**src/rtl/n_bit_serial_addsub.sv**
```systemverilog
// Digit-serial adder/subtractor: processes K bits per clock over N/K cycles,
// with the ripple carry held in a flop and a start/busy/done handshake.
module n_bit_serial_addsub #(
  parameter int N = 8,
  parameter int K = 2
) (
  input  logic         clk,
  input  logic         rst_n,
  input  logic         start,
  input  logic         sub,
  input  logic [N-1:0] A,
  input  logic [N-1:0] B,
  output logic         busy,
  output logic         done,
  output logic [N-1:0] Sum,
  output logic         Cout,
  output logic         Ovf
);

  localparam int DIGITS = N / K;
  localparam int CW     = (DIGITS > 1) ? $clog2(DIGITS) : 1;

  typedef enum logic [1:0] {
    IDLE = 2'd0,
    RUN  = 2'd1,
    DONE = 2'd2
  } state_t;

  state_t         r_state;
  state_t         w_state_nxt;
  logic [N-1:0]   r_opa;
  logic [N-1:0]   r_opb;
  logic           r_carry;
  logic [CW-1:0]  r_cnt;
  logic [N-1:0]   r_sum;
  logic           r_cout;
  logic           r_ovf;
  logic           r_amsb;
  logic           r_bmsb;

  logic           w_accept;
  logic           w_last;
  logic [K:0]     w_dig;
  logic [N+K-1:0] w_cat;
  logic [N-1:0]   w_sum_nxt;

  assign w_accept = start && ((r_state == IDLE) || (r_state == DONE));
  assign w_last   = (r_cnt == CW'(DIGITS - 1));
  assign w_dig    = {1'b0, r_opa[K-1:0]} + {1'b0, r_opb[K-1:0]} + {{K{1'b0}}, r_carry};
  // New digit enters at the MSB end so after N/K shifts the result is in natural order.
  assign w_cat     = {w_dig[K-1:0], r_sum};
  assign w_sum_nxt = w_cat[N+K-1:K];

  always_ff @(posedge clk or negedge rst_n) begin
    if (!rst_n) r_state <= IDLE;
    else        r_state <= w_state_nxt;
  end

  always_comb begin
    w_state_nxt = r_state;
    case (r_state)
      IDLE:    if (start) w_state_nxt = RUN;
      RUN:     if (w_last) w_state_nxt = DONE;
      DONE:    w_state_nxt = start ? RUN : IDLE;
      default: w_state_nxt = IDLE;
    endcase
  end

  always_ff @(posedge clk or negedge rst_n) begin
    if (!rst_n) begin
      r_opa   <= '0;
      r_opb   <= '0;
      r_carry <= 1'b0;
      r_cnt   <= '0;
      r_sum   <= '0;
      r_cout  <= 1'b0;
      r_ovf   <= 1'b0;
      r_amsb  <= 1'b0;
      r_bmsb  <= 1'b0;
    end else if (w_accept) begin
      // Subtraction is A + ~B + 1: invert B here and seed the carry with sub.
      r_opa   <= A;
      r_opb   <= sub ? ~B : B;
      r_carry <= sub;
      r_cnt   <= '0;
      r_amsb  <= A[N-1];
      r_bmsb  <= sub ? ~B[N-1] : B[N-1];
    end else if (r_state == RUN) begin
      r_opa   <= r_opa >> K;
      r_opb   <= r_opb >> K;
      r_sum   <= w_sum_nxt;
      r_carry <= w_dig[K];
      r_cnt   <= r_cnt + CW'(1);
      if (w_last) begin
        r_cout <= w_dig[K];
        r_ovf  <= (r_amsb == r_bmsb) && (w_sum_nxt[N-1] != r_amsb);
      end
    end
  end

  assign busy = (r_state == RUN);
  assign done = (r_state == DONE);
  assign Sum  = r_sum;
  assign Cout = r_cout;
  assign Ovf  = r_ovf;

endmodule

```
**config.mk**
```make
export PLATFORM = ihp-sg13g2
export DESIGN_NAME = n_bit_serial_addsub
export DESIGN_NICKNAME = d
export VERILOG_FILES = /design/src/rtl/n_bit_serial_addsub.sv
export SDC_FILE = /design/constraint.sdc
export NUM_CORES = 1
export LEC_CHECK = 0
export ABC_CLOCK_PERIOD_IN_PS = 900
export BUFFER_PORTS_ARGS = -buffer_cell sg13g2_buf_2
export CAP_MARGIN = 20
export CORE_MARGIN = 30
export CORE_UTILIZATION = 25
export DETAILED_ROUTE_END_ITERATION = 8
export GPL_TIMING_DRIVEN = 1
export PLACE_DENSITY = 0.53
export REMOVE_ABC_BUFFERS = 1
export SLEW_MARGIN = 20
export SYNTH_ARGS = -nofsm -noshare
export SYNTH_HDL_FRONTEND = slang
export SYNTH_SLANG_ARGS = --single-unit
```
**constraint.sdc**
```tcl
create_clock -name clk -period 0.9 [get_ports clk]
set_input_delay 0.225 -clock clk [delete_from_list [all_inputs] [get_ports clk]]
set_output_delay 0.225 -clock clk [all_outputs]
set_load 0.03 [all_outputs]
```
# Yosys cells after proc, flatten, opt, wreduce, memory -nomap -nowiden
# Cells that the tools add are included.
# word_totals
register_bits	33
latchBits	0
ram_bits	0
rom_bits	0
input_bits	20
out_inout_bits	12
word_cells	45
n_memories	0
# op_classes
n_addsub	3
multipliers	0
div	0
n_lt_le_gt_ge	0
n_eq_ne	7
n_shift	0
mux	14
bitwise	3
reduce_logical	8
# ops
cell	count
$mux 8	5
$mux 2	4
$not 8->8	1
$pmux 2 s3	1
$eq 2x2->1 const B	2
$mux 1	4
$reduce_and 2->1	2
$add 2x2->3	1
$add 3x1->3	1
$reduce_and 3->1	1
$add 2x1->2 const B	1
$eq 2x1->1 const B	1
$logic_and 1x1->1	2
$logic_not 2->1	1
$ne 2x1->1 const B	1
$ne 2x2->1 const B	1
$not 1->1	2
$reduce_bool 2->1	1
$eq 1x1->1	1
$logic_or 1x1->1	1
$ne 1x1->1	1

# Longest topological paths before layout
# Gate-level depths: netlist of the first run.
# depth
ltp_word	5
depth_mapped	5
mapped_depth_nobuf	5

# Worst setup path before layout of the first run
# No wires, ideal clock.
# synth_timing
kind	flip-flop to flip-flop
startpoint	reg r_state[0]
endpoint	reg r_opa[4]
setup_time_ps	122
arrival_time_ps	726
required_ps	778
path_slack_ps	52
path_stages_with_launch	5
n_path_buf	0
path_cell_list	dfrbpq_1 nand2b_2 inv_2 mux2_1 mux2_1
# synth_between
word_cells_on_any_way	7
cone_classes	eq/ne (2); mux (1); reduce/logical (4)
# synth_rtl
element	line_no	text
start: declaration	29	state_t r_state;
start signal: assignment	56	else r_state <= w_state_nxt;
$eq 2x1->1	--	
named net busy	13	output logic busy,
$reduce_bool 2->1 (no source line)	--	
end signal: assignment	89	r_opa <= r_opa >> K;
end: declaration	31	logic [N-1:0] r_opa;
# The timed path passes the listed nets, and every way through them passes these cells.
# A chain may end at the register's enable or synchronous reset.

# Worst setup path in the final report of the first run
# layout_timing
startpoint	reg r_state[1]
endpoint	reg r_opa[2]
# layout_between
elab_chain_cells	4
word_cells_on_any_way	7
cone_classes	eq/ne (2); mux (1); reduce/logical (4)
# layout_lines
element	line_no	text
$eq 2x2->1 / $logic_not 2->1 (equally long branches)	47	assign w_accept = start && ((r_state == IDLE) || (r_state == DONE));
$logic_or 1x1->1	47	
$logic_and 1x1->1	47	
$mux 8 / $reduce_bool 2->1 (equally long branches)	--	
# Several ways; a longest one is shown, not always the timed one.

==> impl_metrics.csv, run 1 <==
group,metric,value,unit
finish,final_layout_size_suffix_gt1_share,28.1,%
finish,area_growth,23.5,%
setup_path,worstPathRequired,1.01,ns
finish,fin_area,3460,um2
sta,post-route-min-period,0.883,ns
floorplanning,die_w,166,um
global_route,track_usage,2.73,%
yosys,synthDistinctLibCells,24,
floorplanning,num_rows,27,
sta,finalClockSkew,0.00224,ns
finish,fin_cells,199,
yosys,ys_ff_latch,33,
yosys,synthTopCellsByCount,"dfrbpq_1, mux2_1, nand2_1",
yosys,seq_area_frac_synth,57.6,%
clocking,clockBufferDepth,2,
drt,vias_per_cell,5.41,
setup_path,cpPeakStageDelay,0.18,ns
sta,slew_violations,0,
outcome,outcome,"finished, final reports clean",
yosys,yosysMostFrequentCell,"dfrbpq_1",
floorplanning,die_y,166,um
placed_design,post-dp-hpwl,4170,um
drt,drt_iter0_drc,31,
pwr,total_power,6.13,mW
clocking,clock_sink_count,33,
drt,routed-wl-metal3,2700,um
floorplanning,die_area,27500,um2
sta,fin_crit_sh,98.2,%
finish,utilization,32.1,%
global_route,grt_pass1_vias,1256,
drt,wl_per_cell,26.7,um
placed_design,gp_congestion,0.518,
setup_path,crit_path_cell_trace,"nand2b_2 > buf_4 > buf_4 > mux2_1 > mux2_1",
sta,fmax,1130,MHz
setup_path,crit_family,"multiplexers",
global_route,grt_pass1_wl,8190,um
sta,rsz0062_at_grt,"true",
yosys,synth_top_cell_by_area,"dfrbpq_1",
clocking,post_cts_hold_buffer_count,0,
global_route,grt_max_degree,9,
sta,finalHoldViolations,0,
setup_path,crit_buf_inv,2,
setup_path,cp_slowest_cell,"dfrbpq_1",
drt,wl_metal4,2,um
clocking,cts_tree,"done",
sta,setup_violations,0,
setup_path,cp-start-kind,"flop",
yosys,synthCells,135,
placed_design,io_buffers,31,
floorplanning,taps,0,
clocking,cts_made_buffers,9,
yosys,ys_warn_count,1,
sta,worst_pin_slew,0.174,ns
drt,dr.pass1.iters,4,
yosys,synth_flop_cell,"dfrbpq_1",
placed_design,dpl_cell_area,3210,um2
worst_hold_path,hold_class,"input pin to flop",
floorplanning,io_pins,32,
yosys,syn_area,2810,um2
drt,wl,5310,um
clocking,clk_pin_slew,0.04,ns
floorplanning,fp.coreArea,10800,um2
setup_path,cp.arrival,0.99,ns
clocking,cts_root_buf,"buf_4",
drt,vias,1076,
sta,whs,0.192,ns
setup_path,critPathCaptureType,"flop",
yosys,synth_top_area_share,57.6,%
setup_path,critPathMaxFanout,5,
placed_design,dp.cells,180,
drt,highest_layer,"Metal4",
setup_path,crit_type,"flop to flop",
placed_design,dp_slack,0.0184,ns
global_route,grt-ovfl-total,0,
clocking,clock_latency,0.22,ns
pwr,power.density,1770,nW/um2
pwr,irDropWorstVdd,11.2,mV
yosys,synth.avg_cell_area,20.8,um2
drt,metal2_length,2610,um
clocking,h-tree-depth,3,
sta,relSlewSlack,93.0,%
sta,drv_fanout,0,
drt,antenna_left,0,
run,cap_violations,0,
global_route,antenna_found_initial,0,
finish,antenna_cells,0,
pwr,power.leakage,471,nW
sta,final.setup.tns,0,ns
sta,fin_ws,0.0166,ns
drt,drc,0,
finish,nets,214,
yosys,ys_top_cells_by_area,"dfrbpq_1, mux2_1, nand2_1",
floorplanning,initial_utilization,26.0,%
[timing repair]
action                                  CTS  global route
endpoints found under the setup margin    4            17
pin swaps                                 0             1
hold endpoints to repair                  0             0
resized for setup                         8             3
setup buffers                             2             1
[power breakdown]
group | internal, mW | switching [mW]
logic | 1.19 | 1.01
clock network | 0.389 | 0.363
registers | 2.92 | 0.259
total | 4.50 | 1.63
[worst paths after layout]
path / start / endpoint / slack (ns) / cells after the start
min reg2reg: Cout$_DFFE_PN0P_ / Cout$_DFFE_PN0P_ / 0.29 / 2
min: A[4] / r_opa[4]$_DFFE_PN0P_ / 0.19 / 2
max: r_state[1]$_DFFE_PN0P_ / r_opa[2]$_DFFE_PN0P_ / 0.02 / 5
max reg2reg: r_state[1]$_DFFE_PN0P_ / r_opa[2]$_DFFE_PN0P_ / 0.02 / 5
min in group asynchronous: rst_n / Ovf$_DFFE_PN0P_ / 0.24 / 1
max in group asynchronous: rst_n / r_opa[7]$_DFFE_PN0P_ / 0.41 / 2
[logic make-up (layout without fill, tap and decap cells)]
group / count (synthesis) / in the layout / share of synthesized area, %
flops: 33 / 33 / 57.6
compound gates: 23 / 23 / 8.21
simple gates: 36 / 36 / 10.9
xor+xnor: 12 / 12 / 6.21
mux: 22 / 22 / 14.2
buf+inv: 9 / 73 / 2.85
[cell usage in the layout (no fill, tap or decap)]
cell      Yosys  routed
nand2b_2      1       1
and3_1        1       1
dfrbpq_1     33      32
a21o_1        4       4
nor2_2        1       1
nor3_1        2       2
o21ai_1      14      14
xnor2_1      10      10
buf_1         0      11
nand3_1       2       2
inv_1         3      10
or4_1         1       1
xor2_1        2       2
inv_4         0       1
dfrbpq_2      0       1
or2_1         2       2
buf_4         2      13
nand2b_1      1       1
buf_8         0       4
nor2_1        2       2
mux2_1       22      22
nor2b_2       1       1
a21oi_1       1       1
nor2b_1       1       1
nand2_1      21      21
a22oi_1       4       4
buf_2         3      34
[flip-flops by register name, summed over array words and instances, names as in the netlist]
register / flops
r_carry: 1
r_cnt: 2
Cout: 1
Ovf: 1
r_opa: 8
r_opb: 8
r_bmsb: 1
r_amsb: 1
Sum: 8
r_state: 2
[area by class of cell]
type / instances / area [um2]
fill: 736 / 7310
sequential: 33 / 1620
multi-input combinational: 93 / 1110
timing repair buffer: 53 / 541
clock buffer: 9 / 131
clock inverter: 7 / 38.1
inverter: 4 / 27.2
[metal layers]
metal	up-vias	GRT usage, %
Metal4	0	0
Metal5	-	0
Metal2	460	5.65
Metal1	614	-
Metal3	2	5.27
Power figures use the tool's default switching activity.
==> run 2, diff against run 1 <==
--- a/config.mk
+++ b/config.mk
@@ -11,8 +11,7 @@
 export CORE_MARGIN = 30
 export CORE_UTILIZATION = 25
 export DETAILED_ROUTE_END_ITERATION = 8
-export GPL_TIMING_DRIVEN = 1
-export PLACE_DENSITY = 0.53
+export GPL_TIMING_DRIVEN = 0
 export REMOVE_ABC_BUFFERS = 1
 export SLEW_MARGIN = 20
 export SYNTH_ARGS = -nofsm -noshare
==> impl_metrics.csv, run 2 (synthesized netlist as in run 1, its figures left out) <==
group,metric,value,unit
outcome,outcome,"finished, violations left",
outcome,failed_checks,"setup timing",
floorplanning,die_w,166,um
clocking,cts_tree,"done",
placed_design,dp_slack,-0.461,ns
clocking,clock_sink_count,33,
drt,vias_per_cell,5.46,
finish,antenna_cells,0,
floorplanning,taps,0,
clocking,clockBufferDepth,2,
clocking,clock_latency,0.22,ns
finish,fin_area,3690,um2
setup_path,cp-start-kind,"flop",
drt,vias,1120,
drt,wl_per_cell,27.8,um
floorplanning,io_pins,32,
drt,antenna_left,0,
sta,fin_crit_sh,106,%
global_route,grt_pass1_vias,1313,
clocking,h-tree-depth,3,
sta,relSlewSlack,90.1,%
drt,drt_iter0_drc,22,
finish,layout_commonest_cell,"buf_2",
finish,fin_cells,205,
floorplanning,die_y,166,um
placed_design,dpl_cell_area,3130,um2
drt,dr.pass1.iters,3,
clocking,cts_root_buf,"buf_4",
drt,wl,5700,um
sta,finalHoldViolations,0,
floorplanning,die_area,27500,um2
setup_path,cp.arrival,1.06,ns
finish,area_growth,31.5,%
finish,utilization,34.2,%
sta,setup_violations,9,
global_route,grt-ovfl-total,0,
floorplanning,fp.coreArea,10800,um2
setup_path,crit_type,"flop to flop",
sta,fin_ws,-0.0499,ns
global_route,antenna_found_initial,0,
setup_path,critPathMaxFanout,7,
clocking,post_cts_hold_buffer_count,0,
run,cap_violations,0,
placed_design,gp_congestion,0.503,
sta,worst_pin_slew,0.248,ns
finish,layout_common_cells,"buf_2, dfrbpq_1, mux2_1",
finish,nFillCells,713,
finish,final_layout_size_suffix_gt1_share,31.7,%
pwr,total_power,6.57,mW
placed_design,post-dp-hpwl,4210,um
sta,rsz0062_at_grt,"true",
drt,drc,0,
floorplanning,num_rows,27,
clocking,clk_pin_slew,0.04,ns
sta,finalClockSkew,0.00270,ns
worst_hold_path,hold_class,"input pin to flop",
clocking,cts_made_buffers,9,
pwr,power.density,1780,nW/um2
setup_path,worstPathRequired,1.01,ns
floorplanning,initial_utilization,26.0,%
sta,final.setup.tns,-0.167,ns
sta,slew_violations,0,
sta,fmax,1050,MHz
sta,post-route-min-period,0.950,ns
placed_design,dp.cells,175,
global_route,track_usage,2.98,%
global_route,grt_pass1_wl,8980,um
placed_design,io_buffers,31,
pwr,irDropWorstVdd,13.0,mV
finish,nets,220,
pwr,power.leakage,464,nW
global_route,grt_max_degree,9,
setup_path,critPathCaptureType,"flop",
sta,whs,0.190,ns
sta,drv_fanout,0,
-- run 2: cell count changes in the layout (fill, tap and decap cells not counted), sizes merged --
cell,previous run,this run
buf,62,68
-- run 2: metal layers --
layer | GRT usage [%] | vias to the layer above | wire, um
Metal1 | - | 635 | -
Metal2 | 6.32 | 485 | 2780
Metal3 | 5.65 | 0 | 2920
Metal4 | 0 | 0 | 0
Metal5 | 0 | - | 0
-- run 2: worst max-delay path, stage by stage (launching register included) --
cell	delay (ns)
dfrbpq_1	0.18
nand2b_2	0.12
buf_8	0.09
buf_4	0.09
or2_1	0.11
or4_1	0.20
nand3_1	0.04
-- run 2: timing repair --
action / in CTS / in global routing
setup buffers: 16 / 2
resized for setup: 32 / 7
endpoints found under the setup margin: 31 / 27
pin swaps: 10 / 1
-- run 2: power by group --
part           internal (mW)  switching, mW  total [mW]
Clock                  0.389          0.373       0.763
Sequential              2.92          0.275        3.19
Combinational           1.49           1.13        2.61
-- run 2: path summary, 6_finish.rpt --
check / slack [ns] / cells past startpoint / from / end
max: -0.05 / 6 / r_state[1]$_DFFE_PN0P_ / Ovf$_DFFE_PN0P_
min: 0.19 / 3 / A[1] / r_opa[1]$_DFFE_PN0P_
max reg2reg: -0.05 / 6 / r_state[1]$_DFFE_PN0P_ / Ovf$_DFFE_PN0P_
min reg2reg: 0.29 / 2 / Cout$_DFFE_PN0P_ / Cout$_DFFE_PN0P_
max in group asynchronous: 0.23 / 3 / rst_n / r_opa[7]$_DFFE_PN0P_
min in group asynchronous: 0.35 / 2 / rst_n / r_opb[3]$_DFFE_PN0P_
-- run 2: cell type report --
cell class	count	area [um2]	area share (%)
Clock buffer	9	131	3.54
Sequential cell	33	1620	43.9
Clock inverter	7	38.1	1.03
Timing Repair Buffer	59	738	20.0
Multi-Input combinational cell	93	1130	30.6
Inverter	4	34.5	0.935
==> run 3, diff against run 2 <==
--- a/config.mk
+++ b/config.mk
@@ -9,7 +9,7 @@
 export BUFFER_PORTS_ARGS = -buffer_cell sg13g2_buf_2
 export CAP_MARGIN = 20
 export CORE_MARGIN = 30
-export CORE_UTILIZATION = 25
+export CORE_UTILIZATION = 30
 export DETAILED_ROUTE_END_ITERATION = 8
 export GPL_TIMING_DRIVEN = 0
 export REMOVE_ABC_BUFFERS = 1
==> impl_metrics.csv, run 3 (synthesized netlist as in run 1, its figures left out) <==
group,metric,value,unit
setup_path,critPathCaptureType,"output pin",
sta,rsz0062_at_grt,"true",
finish,layout_commonest_cell,"buf_2",
floorplanning,die_area,24600,um2
pwr,power.leakage,364,nW
drt,dr.pass1.iters,4,
clocking,h-tree-depth,3,
drt,vias_per_cell,5.46,
finish,antenna_cells,0,
finish,fin_area,3570,um2
setup_path,crit_buf_inv,3,
global_route,grt_max_degree,9,
sta,finalHoldViolations,0,
floorplanning,initial_utilization,30.9,%
global_route,grt-ovfl-total,0,
floorplanning,io_pins,32,
sta,fmax,1070,MHz
setup_path,crit_path_cell_trace,"nand2b_2 > buf_8 > inv_8 > buf_16",
global_route,antenna_found_initial,0,
drt,drc,0,
global_route,track_usage,3.22,%
floorplanning,num_rows,25,
sta,finalClockSkew,0.00381,ns
setup_path,critPathMaxFanout,4,
sta,relSlewSlack,90.8,%
clocking,cts_made_buffers,9,
clocking,clockBufferDepth,2,
sta,post-route-min-period,0.934,ns
floorplanning,taps,0,
global_route,grt_pass1_vias,1265,
clocking,clk_pin_slew,0.04,ns
setup_path,worstPathRequired,0.67,ns
placed_design,dpl_cell_area,3130,um2
pwr,power.density,1800,nW/um2
placed_design,dp.cells,175,
drt,antenna_left,0,
clocking,clock_latency,0.23,ns
finish,nets,217,
finish,final_layout_size_suffix_gt1_share,32.7,%
floorplanning,fp.coreArea,9070,um2
setup_path,cp-start-kind,"flop",
sta,slew_violations,0,
global_route,grt_pass1_wl,8290,um
clocking,clock_sink_count,33,
drt,drt_iter0_drc,50,
worst_hold_path,hold_class,"input pin to flop",
setup_path,cp_slowest_cell,"dfrbpq_1",
floorplanning,die_y,157,um
drt,wl_per_cell,27.0,um
sta,fin_ws,-0.0337,ns
sta,setup_violations,5,
setup_path,crit_type,"flop to output pin",
finish,layout_common_cells,"buf_2, dfrbpq_1, mux2_1",
placed_design,io_buffers,31,
clocking,cts_root_buf,"buf_4",
placed_design,post-dp-hpwl,3990,um
setup_path,cp.arrival,0.71,ns
run,cap_violations,0,
sta,fin_crit_sh,104,%
setup_path,cpPeakStageDelay,0.18,ns
drt,wl,5460,um
sta,worst_pin_slew,0.230,ns
drt,vias,1102,
pwr,irDropWorstVdd,14.8,mV
floorplanning,die_w,157,um
outcome,failed_checks,"setup timing",
clocking,cts_tree,"done",
finish,area_growth,27.2,%
sta,drv_fanout,0,
placed_design,gp_congestion,0.497,
setup_path,crit_family,"buffers and inverters",
outcome,outcome,"finished, violations left",
setup_path,r2r_setup_slack,-0.02,ns
finish,fin_cells,202,
## run 3: worst paths after layout
| check | from | to | cells after the start |
|---|---|---|---|
| setup / recovery | r_state[1]$_DFFE_PN0P_ | busy | 4 |
| hold / removal | A[1] | r_opa[1]$_DFFE_PN0P_ | 3 |
| setup reg to reg | r_state[1]$_DFFE_PN0P_ | Ovf$_DFFE_PN0P_ | 6 |
| hold reg to reg | r_opb[6]$_DFFE_PN0P_ | r_opb[6]$_DFFE_PN0P_ | 2 |
| max in group asynchronous | rst_n | r_opb[5]$_DFFE_PN0P_ | 3 |
| min in group asynchronous | rst_n | r_opb[3]$_DFFE_PN0P_ | 2 |
## run 3: stage by stage
stage	power, mW	worst slack [ns]	hold slack [ns]	utilization (%)	setup TNS, ns
global route	6.76	-0.0900	0.172	39.3	-0.853
detailed placement	5.17	-0.452	0.277	34.5	-7.66
CTS	6.38	-0.105	0.181	38.6	-0.510
finish	6.42	-0.0337	0.189	39.3	-0.0850
global placement	5.04	-0.386	0.275	33.4	-7.20
floorplan	4.54	-0.222	0.262	-	-1.88
## run 3: routing by layer
layer / vias to the layer above / GRT usage [%] / part of all wire (%) / wire length (um)
Metal5: - / 0 / 0 / 0
Metal4: 0 / 0 / 0.66 / 36
Metal3: 6 / 5.72 / 48 / 2610
Metal2: 474 / 7.31 / 51 / 2810
Metal1: 622 / - / - / -
## run 3: worst register-to-register path, stage delays in order, from the launching register on
cell and delay [ns]:
dfrbpq_1 0.18, nand2b_2 0.12, buf_8 0.09, buf_2 0.08, or2_1 0.13, or4_1 0.17, nand3_1 0.04
## run 3: report_power, final
group          switching [mW]  total, mW  internal (mW)
Clock                   0.371      0.760          0.389
Combinational            1.10       2.45           1.35
Sequential              0.286       3.20           2.92
## run 3: layout make-up
| type | instances | area, um2 |
|---|---|---|
| Multi-Input combinational cell | 93 | 1150 |
| Clock buffer | 9 | 131 |
| Timing Repair Buffer | 56 | 595 |
| Clock inverter | 7 | 38.1 |
| Sequential cell | 33 | 1620 |
| Fill cell | 572 | 5500 |
| Inverter | 4 | 34.5 |
## run 3: repair_timing
item	in CTS	in global routing
setup endpoints to repair	31	25
setup buffers	13	2
pin swaps	5	3
cloned	0	0
hold buffers	0	0
gates resized for setup	22	15
